### src/rtl/csr_file.sv
// Machine-mode CSR file: combinational EX read with WB bypass, WB commit,
// trap/mret sequencing, 64-bit cycle/instret counters and interrupt pending.
module csr_file #(
    parameter int              XLEN         = 32,
    parameter logic [XLEN-1:0] MTVEC_RESET  = XLEN'(40),
    parameter bit              MTVEC_VEC_EN = 1'b1,
    parameter bit              CNT_EN       = 1'b1
) (
    input  logic            clk,
    input  logic            rst_n,
    input  logic [11:0]     ex_csr_idx_i,
    output logic [XLEN-1:0] ex_csr_rdata_o,
    output logic            ex_csr_ill_o,
    input  logic            wb_csr_wen_i,
    input  logic [11:0]     wb_csr_idx_i,
    input  logic [XLEN-1:0] wb_csr_wdata_i,
    input  logic            trap_valid_i,
    input  logic            trap_is_irq_i,
    input  logic [4:0]      trap_cause_i,
    input  logic [XLEN-1:0] trap_pc_i,
    input  logic [XLEN-1:0] trap_tval_i,
    input  logic            mret_i,
    input  logic            instret_i,
    input  logic            irq_sw_i,
    input  logic            irq_timer_i,
    input  logic            irq_ext_i,
    output logic [XLEN-1:0] trap_target_o,
    output logic [XLEN-1:0] mepc_rdata_o,
    output logic            irq_pending_o
);

    localparam logic [11:0] A_MSTATUS   = 12'h300;
    localparam logic [11:0] A_MIE       = 12'h304;
    localparam logic [11:0] A_MTVEC     = 12'h305;
    localparam logic [11:0] A_MSCRATCH  = 12'h340;
    localparam logic [11:0] A_MEPC      = 12'h341;
    localparam logic [11:0] A_MCAUSE    = 12'h342;
    localparam logic [11:0] A_MTVAL     = 12'h343;
    localparam logic [11:0] A_MIP       = 12'h344;
    localparam logic [11:0] A_MCYCLE    = 12'hB00;
    localparam logic [11:0] A_MINSTRET  = 12'hB02;
    localparam logic [11:0] A_MCYCLEH   = 12'hB80;
    localparam logic [11:0] A_MINSTRETH = 12'hB82;

    // Counter bits covered by the low CSR; on XLEN=64 that is the whole counter.
    localparam logic [63:0] LO_MASK = (XLEN == 64) ? 64'hFFFF_FFFF_FFFF_FFFF
                                                   : 64'h0000_0000_FFFF_FFFF;

    logic            st_mie, st_mpie;
    logic [2:0]      mie_q, mip_q;
    logic [XLEN-1:0] mtvec_q, mscratch_q, mepc_q, mcause_q, mtval_q;
    logic [63:0]     mcycle_q, minstret_q, mcycle_d, minstret_d, wdata64;
    logic [XLEN-1:0] mstatus_view, mie_view, mip_view, trap_mcause, base;
    logic [XLEN-1:0] wb_val;
    logic            wb_ok, wr;
    logic [1:0]      mtvec_mode;

    always_comb begin
        mstatus_view        = '0;
        mstatus_view[12:11] = 2'b11;
        mstatus_view[7]     = st_mpie;
        mstatus_view[3]     = st_mie;
        mie_view            = '0;
        mie_view[3]         = mie_q[0];
        mie_view[7]         = mie_q[1];
        mie_view[11]        = mie_q[2];
        mip_view            = '0;
        mip_view[3]         = mip_q[0];
        mip_view[7]         = mip_q[1];
        mip_view[11]        = mip_q[2];
        trap_mcause         = '0;
        trap_mcause[XLEN-1] = trap_is_irq_i;
        trap_mcause[4:0]    = trap_cause_i;
    end

    // Legalise the WB write value once; the same value feeds commit and bypass.
    always_comb begin
        wb_ok      = 1'b0;
        wb_val     = wb_csr_wdata_i;
        mtvec_mode = wb_csr_wdata_i[1:0];
        if (mtvec_mode[1] || !MTVEC_VEC_EN) mtvec_mode = 2'b00;
        case (wb_csr_idx_i)
            A_MSTATUS: begin
                wb_ok          = 1'b1;
                wb_val         = '0;
                wb_val[12:11]  = 2'b11;
                wb_val[7]      = wb_csr_wdata_i[7];
                wb_val[3]      = wb_csr_wdata_i[3];
            end
            A_MIE: begin
                wb_ok      = 1'b1;
                wb_val     = '0;
                wb_val[3]  = wb_csr_wdata_i[3];
                wb_val[7]  = wb_csr_wdata_i[7];
                wb_val[11] = wb_csr_wdata_i[11];
            end
            A_MTVEC: begin
                wb_ok       = 1'b1;
                wb_val[1:0] = mtvec_mode;
            end
            A_MEPC: begin
                wb_ok       = 1'b1;
                wb_val[1:0] = 2'b00;
            end
            A_MSCRATCH, A_MCAUSE, A_MTVAL: wb_ok = 1'b1;
            A_MCYCLE, A_MINSTRET:          wb_ok = CNT_EN;
            A_MCYCLEH, A_MINSTRETH:        wb_ok = CNT_EN && (XLEN == 32);
            default: ;
        endcase
    end

    assign wr = wb_csr_wen_i && wb_ok;

    always_comb begin
        ex_csr_rdata_o = '0;
        ex_csr_ill_o   = 1'b0;
        case (ex_csr_idx_i)
            A_MSTATUS:  ex_csr_rdata_o = mstatus_view;
            A_MIE:      ex_csr_rdata_o = mie_view;
            A_MTVEC:    ex_csr_rdata_o = mtvec_q;
            A_MSCRATCH: ex_csr_rdata_o = mscratch_q;
            A_MEPC:     ex_csr_rdata_o = mepc_q;
            A_MCAUSE:   ex_csr_rdata_o = mcause_q;
            A_MTVAL:    ex_csr_rdata_o = mtval_q;
            A_MIP:      ex_csr_rdata_o = mip_view;
            A_MCYCLE:   ex_csr_rdata_o = mcycle_q[XLEN-1:0];
            A_MINSTRET: ex_csr_rdata_o = minstret_q[XLEN-1:0];
            A_MCYCLEH: begin
                if (XLEN == 32) ex_csr_rdata_o = XLEN'(mcycle_q >> 32);
                else            ex_csr_ill_o   = 1'b1;
            end
            A_MINSTRETH: begin
                if (XLEN == 32) ex_csr_rdata_o = XLEN'(minstret_q >> 32);
                else            ex_csr_ill_o   = 1'b1;
            end
            default: ex_csr_ill_o = 1'b1;
        endcase
        if (wr && wb_csr_idx_i == ex_csr_idx_i) ex_csr_rdata_o = wb_val;
    end

    // A write to either half of a counter suppresses that counter's increment.
    always_comb begin
        wdata64    = 64'(wb_csr_wdata_i);
        mcycle_d   = mcycle_q + 64'd1;
        minstret_d = minstret_q + 64'(instret_i);
        if (wr && wb_csr_idx_i == A_MCYCLE)
            mcycle_d = (mcycle_q & ~LO_MASK) | (wdata64 & LO_MASK);
        else if (wr && wb_csr_idx_i == A_MCYCLEH)
            mcycle_d = (mcycle_q & LO_MASK) | (wdata64 << 32);
        if (wr && wb_csr_idx_i == A_MINSTRET)
            minstret_d = (minstret_q & ~LO_MASK) | (wdata64 & LO_MASK);
        else if (wr && wb_csr_idx_i == A_MINSTRETH)
            minstret_d = (minstret_q & LO_MASK) | (wdata64 << 32);
        if (!CNT_EN) begin
            mcycle_d   = '0;
            minstret_d = '0;
        end
    end

    always_ff @(posedge clk or negedge rst_n) begin
        if (!rst_n) begin
            st_mie     <= 1'b0;
            st_mpie    <= 1'b0;
            mie_q      <= '0;
            mip_q      <= '0;
            mtvec_q    <= MTVEC_RESET;
            mscratch_q <= '0;
            mepc_q     <= '0;
            mcause_q   <= '0;
            mtval_q    <= '0;
            mcycle_q   <= '0;
            minstret_q <= '0;
        end else begin
            mip_q      <= {irq_ext_i, irq_timer_i, irq_sw_i};
            mcycle_q   <= mcycle_d;
            minstret_q <= minstret_d;
            if (trap_valid_i) begin
                st_mpie  <= st_mie;
                st_mie   <= 1'b0;
                mepc_q   <= {trap_pc_i[XLEN-1:2], 2'b00};
                mcause_q <= trap_mcause;
                mtval_q  <= trap_is_irq_i ? '0 : trap_tval_i;
            end else begin
                if (mret_i) begin
                    st_mie  <= st_mpie;
                    st_mpie <= 1'b1;
                end else if (wr && wb_csr_idx_i == A_MSTATUS) begin
                    st_mie  <= wb_val[3];
                    st_mpie <= wb_val[7];
                end
                if (wr && wb_csr_idx_i == A_MEPC)   mepc_q   <= wb_val;
                if (wr && wb_csr_idx_i == A_MCAUSE) mcause_q <= wb_val;
                if (wr && wb_csr_idx_i == A_MTVAL)  mtval_q  <= wb_val;
            end
            if (wr && wb_csr_idx_i == A_MIE)
                mie_q <= {wb_val[11], wb_val[7], wb_val[3]};
            if (wr && wb_csr_idx_i == A_MTVEC)    mtvec_q    <= wb_val;
            if (wr && wb_csr_idx_i == A_MSCRATCH) mscratch_q <= wb_val;
        end
    end

    always_comb begin
        base          = {mtvec_q[XLEN-1:2], 2'b00};
        trap_target_o = base;
        if (mtvec_q[1:0] == 2'b01 && trap_is_irq_i)
            trap_target_o = base + (XLEN'(trap_cause_i) << 2);
    end

    assign mepc_rdata_o  = mepc_q;
    assign irq_pending_o = st_mie & |(mip_q & mie_q);

endmodule
### config.mk
export PLATFORM = ihp-sg13g2
export DESIGN_NAME = csr_file
export DESIGN_NICKNAME = d
export VERILOG_FILES = /design/src/rtl/csr_file.sv
export SDC_FILE = /design/constraint.sdc
export NUM_CORES = 1
export LEC_CHECK = 0
export ABC_AREA = 1
export BUFFER_PORTS_ARGS = -buffer_cell sg13g2_buf_2
export CAP_MARGIN = 20
export CORE_AREA = 18 18 310 313
export DETAILED_ROUTE_END_ITERATION = 10
export DIE_AREA = 0 0 328 331
export PLACE_DENSITY = 0.63
export SYNTH_ARGS = -nofsm -noshare
export SYNTH_HDL_FRONTEND = slang
export SYNTH_SLANG_ARGS = --single-unit
### constraint.sdc
create_clock -name clk -period 4.46 [get_ports clk]
set_clock_uncertainty 0.1 [all_clocks]
set_input_delay 0.892 -clock clk [delete_from_list [all_inputs] [get_ports clk]]
set_output_delay 0.892 -clock clk [all_outputs]
set_load 0.1 [all_outputs]
==> flow_metrics.tcl, run 1 <==
set metrics [dict create \
    worst_r2r_path_depth 17 \
    ctsHtreeMaxLevel 3 \
    rr_endpoint "mcycle_q[60]" \
    post-route-period-util_pct 99.9 \
    layout_common_cells "inv_1 (387), o21ai_1 (361), dfrbpq_1 (296)" \
    area_delta_synth_final_pct 18.3 \
    maximum_fanout_along_the_worst_path 4 \
    grt.overflow.total 0 \
    yosys_most_used_dff "dfrbpq_1" \
    place_ws_ps -96.8 \
    cts_root_buffer "buf_16" \
    die_area_mm2 0.109 \
    pin_count_of_the_biggest_net_entering_global_routing 9 \
    detail-route-antenna-nets 0 \
    overall_global_routing_usage_pct 11.8 \
    clk-insertion-delay-late_ps 270 \
    status "finished clean" \
    grt_use_metal3_pct 19.1 \
    place.port_buffers 228 \
    worst_slack_ps 3.80 \
    vias_per_cell 6.82 \
    max_slew.worst_pin.slew_ps 646 \
    route.vias.total 19600 \
    die_width_um 328 \
    floorplan.initialDensity_pct 39.9 \
    netlist_area_mm2 0.0338 \
    first_global_vias 19200 \
    gp_congestion 0.602 \
    report.final.slew_viol_count 0 \
    drt_iter0_markers 1514 \
    r2r_setup_slack_ps 400 \
    worst_hold_startpoint "mscratch_q[6]" \
    worst_hold_path_type "reg2reg" \
    post_synth_num_cell_types 33 \
    grt_setup_unrepaired "true" \
    mostFrequentLayoutCell "inv_1" \
    cap_violations 0 \
    end_kind "primary output" \
    grt.metal4_usage_pct 0.866 \
    hold-path-endpoint "mscratch_q[6]" \
    cp_data_arrival_time_ps 3460 \
    post-dp-hpwl_mm 83.5 \
    powerDensity_mw_per_mm2 166 \
    cts_hold_repair.buffers 0 \
    fin_total_pwr_w 0.00665 \
    ys_seq_elements 296 \
    setup-violations-final 0 \
    number_of_antenna_violations_at_the_first_check_in_global_routing 0 \
    num_antenna_cells 0 \
    most_crowded_layer_gr "Metal2" \
    rr_startpoint "mcycle_q[0]" \
    worst_ir_drop_vdd_v 0.00334 \
    synthCells 2541 \
    post-route-drc-count 0 \
    io_pins 233 \
    syn_avg_cell_area_um2 13.3 \
    final_design_area_no_fill_mm2 0.0400 \
    path_class "in2out" \
    die_height_um 331 \
    whs_path_depth 2 \
    core_region_area_mm2 0.0848 \
    nNetsFinal 3003 \
    timing.critical_path.required_ps 3470 \
    final_layout_size_suffix_gt1_share_pct 12.1 \
    final_util_pct 47.2 \
    rows 77 \
    groute.layer.metal2.usage_pct 28.1 \
    count_of_inserted_tapcells 0 \
    drt-pass1-iter-count 6 \
    fmaxAchievable_ghz 0.224 \
    hold_violations 0 \
    fin_setup_tns_ps 0 \
    post_dp_cell_area_mm2 0.0375 \
    grt_pass1_wl_mm 145 \
    count_of_yosys_warnings_during_synthesis 1 \
    seq_area_frac_synth_pct 42.9 \
    crit_path_start_kind "input port" \
    cts.sinks 296 \
    layout_min_cycle_time_ps 4460 \
    tritoncts.num_buffers 46 \
    cell_leakage_power_nw 3040 \
    clk_pin_slew_ps 30 \
    cts_tree "done" \
    sum_of_routed_wire_length_over_all_layers_mm 101 \
    routed_wire_length_per_instance_um 35.1 \
    cts.path.max_buffers 3 \
    slew_limit_headroom_pct 74.2 \
    drv_fanout 0 \
]
synth_stat cells (12+ instances only):
master	count	area [um^2]
a22oi_1	207	2250
mux2_1	26	472
nor3_1	53	481
nand2b_1	19	172
nand2_1	270	1960
nor2b_1	25	227
a221oi_1	23	334
nor4_1	19	207
nor2_1	214	1550
a21oi_1	137	1240
xor2_1	17	247
inv_1	387	2110
nand2_2	16	174
buf_1	208	1510
nand4_1	58	631
xnor2_1	78	1130
nor2_2	12	131
nand3_1	56	508
o21ai_1	361	3270
dfrbpq_1	296	14500
and2_1	20	181
per-stage QoR:
stage          hold slack, ps  instances
6_report                  191       2869
5_1_grt                   203       2869
4_1_cts                   190       2857
3_5_place_dp              181       2793
3_3_place_gp              179       2793
2_1_floorplan             164       2542
power by group:
part / switching [W] / internal, W
combinational: 0.000314 / 0.000150
clock: 0.000837 / 0.00160
sequential: 0.0000874 / 0.00366
total: 0.00124 / 0.00541
worst max-delay path by stage:
stage | start | endpoint | slack, ps | depth (start not counted)
floorplan | trap_cause_i[1] | trap_target_o[29] | 8 | 19
global placement | trap_cause_i[1] | trap_target_o[30] | -30 | 22
global route | trap_cause_i[1] | trap_target_o[30] | -180 | 23
detailed placement | trap_cause_i[1] | trap_target_o[30] | -100 | 22
finish | trap_cause_i[1] | trap_target_o[17] | 4 | 28
CTS | trap_cause_i[1] | trap_target_o[30] | 30 | 23
layer usage:
metal   vias up  wire length (um)
Metal5        -                93
Metal4       12              8020
Metal3      977             45300
Metal2     9230             47200
Metal1     9359                 -
flip-flops by register name, summed over array words and instances, names as in the netlist:
signal,flops
st_mie,1
mtvec_q,32
mcause_q,32
st_mpie,1
mtval_q,32
mscratch_q,32
mcycle_q,64
mip_q,3
minstret_q,64
mepc_rdata_o,32
mie_q,3
critical path, stage by stage:
cell     delay (ps)
buf_16           60
xor2_1          110
nor3_2          130
nor2b_2          60
a21oi_2          90
nand2_2          70
nand3_1          60
nand4_1         130
buf_2           130
nor3_2          110
nand4_1         100
buf_2           130
nor2_2           80
nand3_1         120
buf_1           100
buf_1            70
buf_1            60
buf_1            60
buf_1            70
buf_1            70
buf_1            70
buf_1            70
buf_2            80
buf_1            60
buf_1            60
buf_1            70
xnor2_1         180
buf_8           170
cell families (layout without fill, tap and decap cells):
family	Yosys count	count (layout)	share of synthesized area, %
buf+inv	605	932	11.1
other cells	1	2	0.0215
mux	26	26	1.39
xor+xnor	95	95	4.08
flops	296	296	42.9
compound gates	732	732	21.1
simple gates	786	786	19.4
area by class of cell:
cell class,instances,area (um^2)
fill,5142,44800
multi-input combinational,1639,15600
sequential,296,14500
timing repair buffer,495,5550
tie,2,14.5
clock buffer,49,2220
inverter,388,2110
timing repair:
action / 4_1_cts / 5_1_grt
endpoints found under the hold margin: 0 / 0
setup buffers: 15 / 13
endpoints found under the setup margin: 6 / 9
pin swaps: 4 / 16
gates resized for setup: 4 / 11
Power figures use the tool's default switching activity.
==> run 2: changes to the inputs <==
--- a/config.mk
+++ b/config.mk
@@ -6,12 +6,14 @@
 export NUM_CORES = 1
 export LEC_CHECK = 0
 export ABC_AREA = 1
+export ABC_CLOCK_PERIOD_IN_PS = 4460
 export BUFFER_PORTS_ARGS = -buffer_cell sg13g2_buf_2
 export CAP_MARGIN = 20
 export CORE_AREA = 18 18 310 313
 export DETAILED_ROUTE_END_ITERATION = 10
 export DIE_AREA = 0 0 328 331
 export PLACE_DENSITY = 0.63
+export REMOVE_ABC_BUFFERS = 1
 export SYNTH_ARGS = -nofsm -noshare
 export SYNTH_HDL_FRONTEND = slang
 export SYNTH_SLANG_ARGS = --single-unit
==> run 2 against run 1 <==
- the run now ends with setup timing unresolved
- register-to-register slack gained 200 ps
- clock power about the same
- die area unchanged
- critical path depth is 7 higher
- hold slack hardly changed
- sequential share of layout area fell by 0.68 points
- first-iteration DRC count rose by 7.7%
- combinational power up 5.2%
- sequential cell count did not move
- critical endpoint is now trap_target_o[4]
==> flow_metrics.tcl, run 2 (synthesis gave the netlist of run 1 again) <==
set metrics [dict create \
    status "complete, but fails checks" \
    violated_checks "setup timing" \
    grt.metal4_usage_pct 1.31 \
    sum_of_routed_wire_length_over_all_layers_mm 105 \
    final_layout_size_suffix_gt1_share_pct 13.1 \
    grt_pass1_wl_mm 153 \
    fin_total_pwr_w 0.00667 \
    worst_hold_path_type "reg2reg" \
    clk-insertion-delay-late_ps 270 \
    tritoncts.num_buffers 46 \
    critical-path-top-cell-by-count "buf_1" \
    die_height_um 331 \
    setup-violations-final 5 \
    drt_iter0_markers 1630 \
    io_pins 233 \
    timing.critical_path.required_ps 3470 \
    cell_leakage_power_nw 3010 \
    floorplan.initialDensity_pct 39.9 \
    die_area_mm2 0.109 \
    fin_setup_tns_ps -232 \
    fmaxAchievable_ghz 0.220 \
    pin_count_of_the_biggest_net_entering_global_routing 9 \
    place.port_buffers 228 \
    max_slew.worst_pin.slew_ps 765 \
    slew_limit_headroom_pct 69.5 \
    biggest_regs "mcycle_q (64), minstret_q (64)" \
    cts.sinks 296 \
    routed_wire_length_per_instance_um 35.9 \
    detail-route-antenna-nets 0 \
    maximum_fanout_along_the_worst_path 2 \
    first_global_vias 19700 \
    groute.layer.metal2.usage_pct 29.3 \
    layout_common_cells "inv_1 (387), o21ai_1 (361), dfrbpq_1 (296)" \
    post-dp-hpwl_mm 84.2 \
    wl_metal3_mm 47.6 \
    metal4_length_mm 8.06 \
    cap_violations 0 \
    cts_root_buffer "buf_16" \
    layout_min_cycle_time_ps 4540 \
    area_delta_synth_final_pct 20.6 \
    report.final.slew_viol_count 0 \
    path_class "in2out" \
    mostFrequentLayoutCell "inv_1" \
    end_kind "primary output" \
    most_crowded_layer_gr "Metal2" \
    gp_congestion 0.544 \
    num_antenna_cells 0 \
    clk_pin_slew_ps 30 \
    grt.overflow.total 0 \
    grt_setup_unrepaired "true" \
    final_design_area_no_fill_mm2 0.0408 \
    drt-pass1-iter-count 5 \
    cp_slowest_cell "xnor2_1" \
    worst_path_largest_cell_delay_ps 130 \
    worst_slack_ps -77.8 \
    rows 77 \
    cts_hold_repair.buffers 0 \
    powerDensity_mw_per_mm2 163 \
    drv_fanout 0 \
    hold_slack_ps 191 \
    post-route-period-util_pct 102 \
    route.vias.total 20100 \
    hold_violations 0 \
    vias_per_cell 6.87 \
    post_dp_cell_area_mm2 0.0380 \
    cp_data_arrival_time_ps 3550 \
    die_width_um 328 \
    number_of_antenna_violations_at_the_first_check_in_global_routing 0 \
    nNetsFinal 3064 \
    worst_ir_drop_vdd_v 0.00655 \
    cts.path.max_buffers 3 \
    core_region_area_mm2 0.0848 \
    crit_path_start_kind "input port" \
    grt_use_metal3_pct 19.9 \
    post-route-drc-count 0 \
    drt-metal2-wl_mm 49.5 \
    overall_global_routing_usage_pct 12.4 \
    cts_tree "done" \
    count_of_inserted_tapcells 0 \
    ctsHtreeMaxLevel 3 \
]
==> run 2: worst max-delay path: cells and delay by family <==
family / cells / cell delay [ps]
compound gates: 1 / 100
xor+xnor: 2 / 250
buf+inv: 30 / 2130
simple gates: 2 / 130
==> run 2: power by group <==
group	switching, W	internal [W]
combinational	0.000327	0.000161
sequential	0.0000620	0.00366
clock	0.000856	0.00160
==> run 2: what timing repair did <==
item | in CTS | in global routing
setup endpoints to repair | 6 | 11
gates resized for setup | 11 | 14
pin swaps | 7 | 15
setup buffers | 75 | 9
==> run 2: path summary, 6_finish.rpt <==
| check | from | end | slack [ps] | depth (start not counted) |
|---|---|---|---|---|
| min in group asynchronous | rst_n | mcause_q[6] | 790 | 1 |
| min | mcause_q[11] | mcause_q[11] | 190 | 2 |
| max reg2reg | mcycle_q[0] | mcycle_q[53] | 600 | 18 |
| min reg2reg | mcause_q[11] | mcause_q[11] | 190 | 2 |
| max in group asynchronous | rst_n | minstret_q[12] | 2250 | 5 |
| max | trap_cause_i[1] | trap_target_o[4] | -80 | 35 |
==> run 2: per-stage QoR <==
step / util, % / worst slack, ps / cells
global route: 48.1 / -282 / 2930
CTS: 48.1 / -34.6 / 2937
global placement: 44.8 / -90.7 / 2813
detailed placement: 44.8 / -110 / 2813
floorplan: - / -249 / 2325
finish: 48.1 / -77.8 / 2930
==> run 2: metal layers <==
metal   part of all wire (%)  vias to the layer above
Metal5                  0.10                        -
Metal4                   7.7                       26
Metal3                    45                     1091
Metal2                    47                     9496
Metal1                     -                     9520
==> run 2: final cells by class <==
| class | count | area (um^2) |
|---|---|---|
| multi-input cells | 1639 | 15700 |
| inverters | 388 | 2110 |
| tie cells | 2 | 14.5 |
| fillers | 5049 | 44000 |
| flip-flops and latches | 296 | 14500 |
| repair buffers | 556 | 6310 |
| clock buffers | 49 | 2220 |
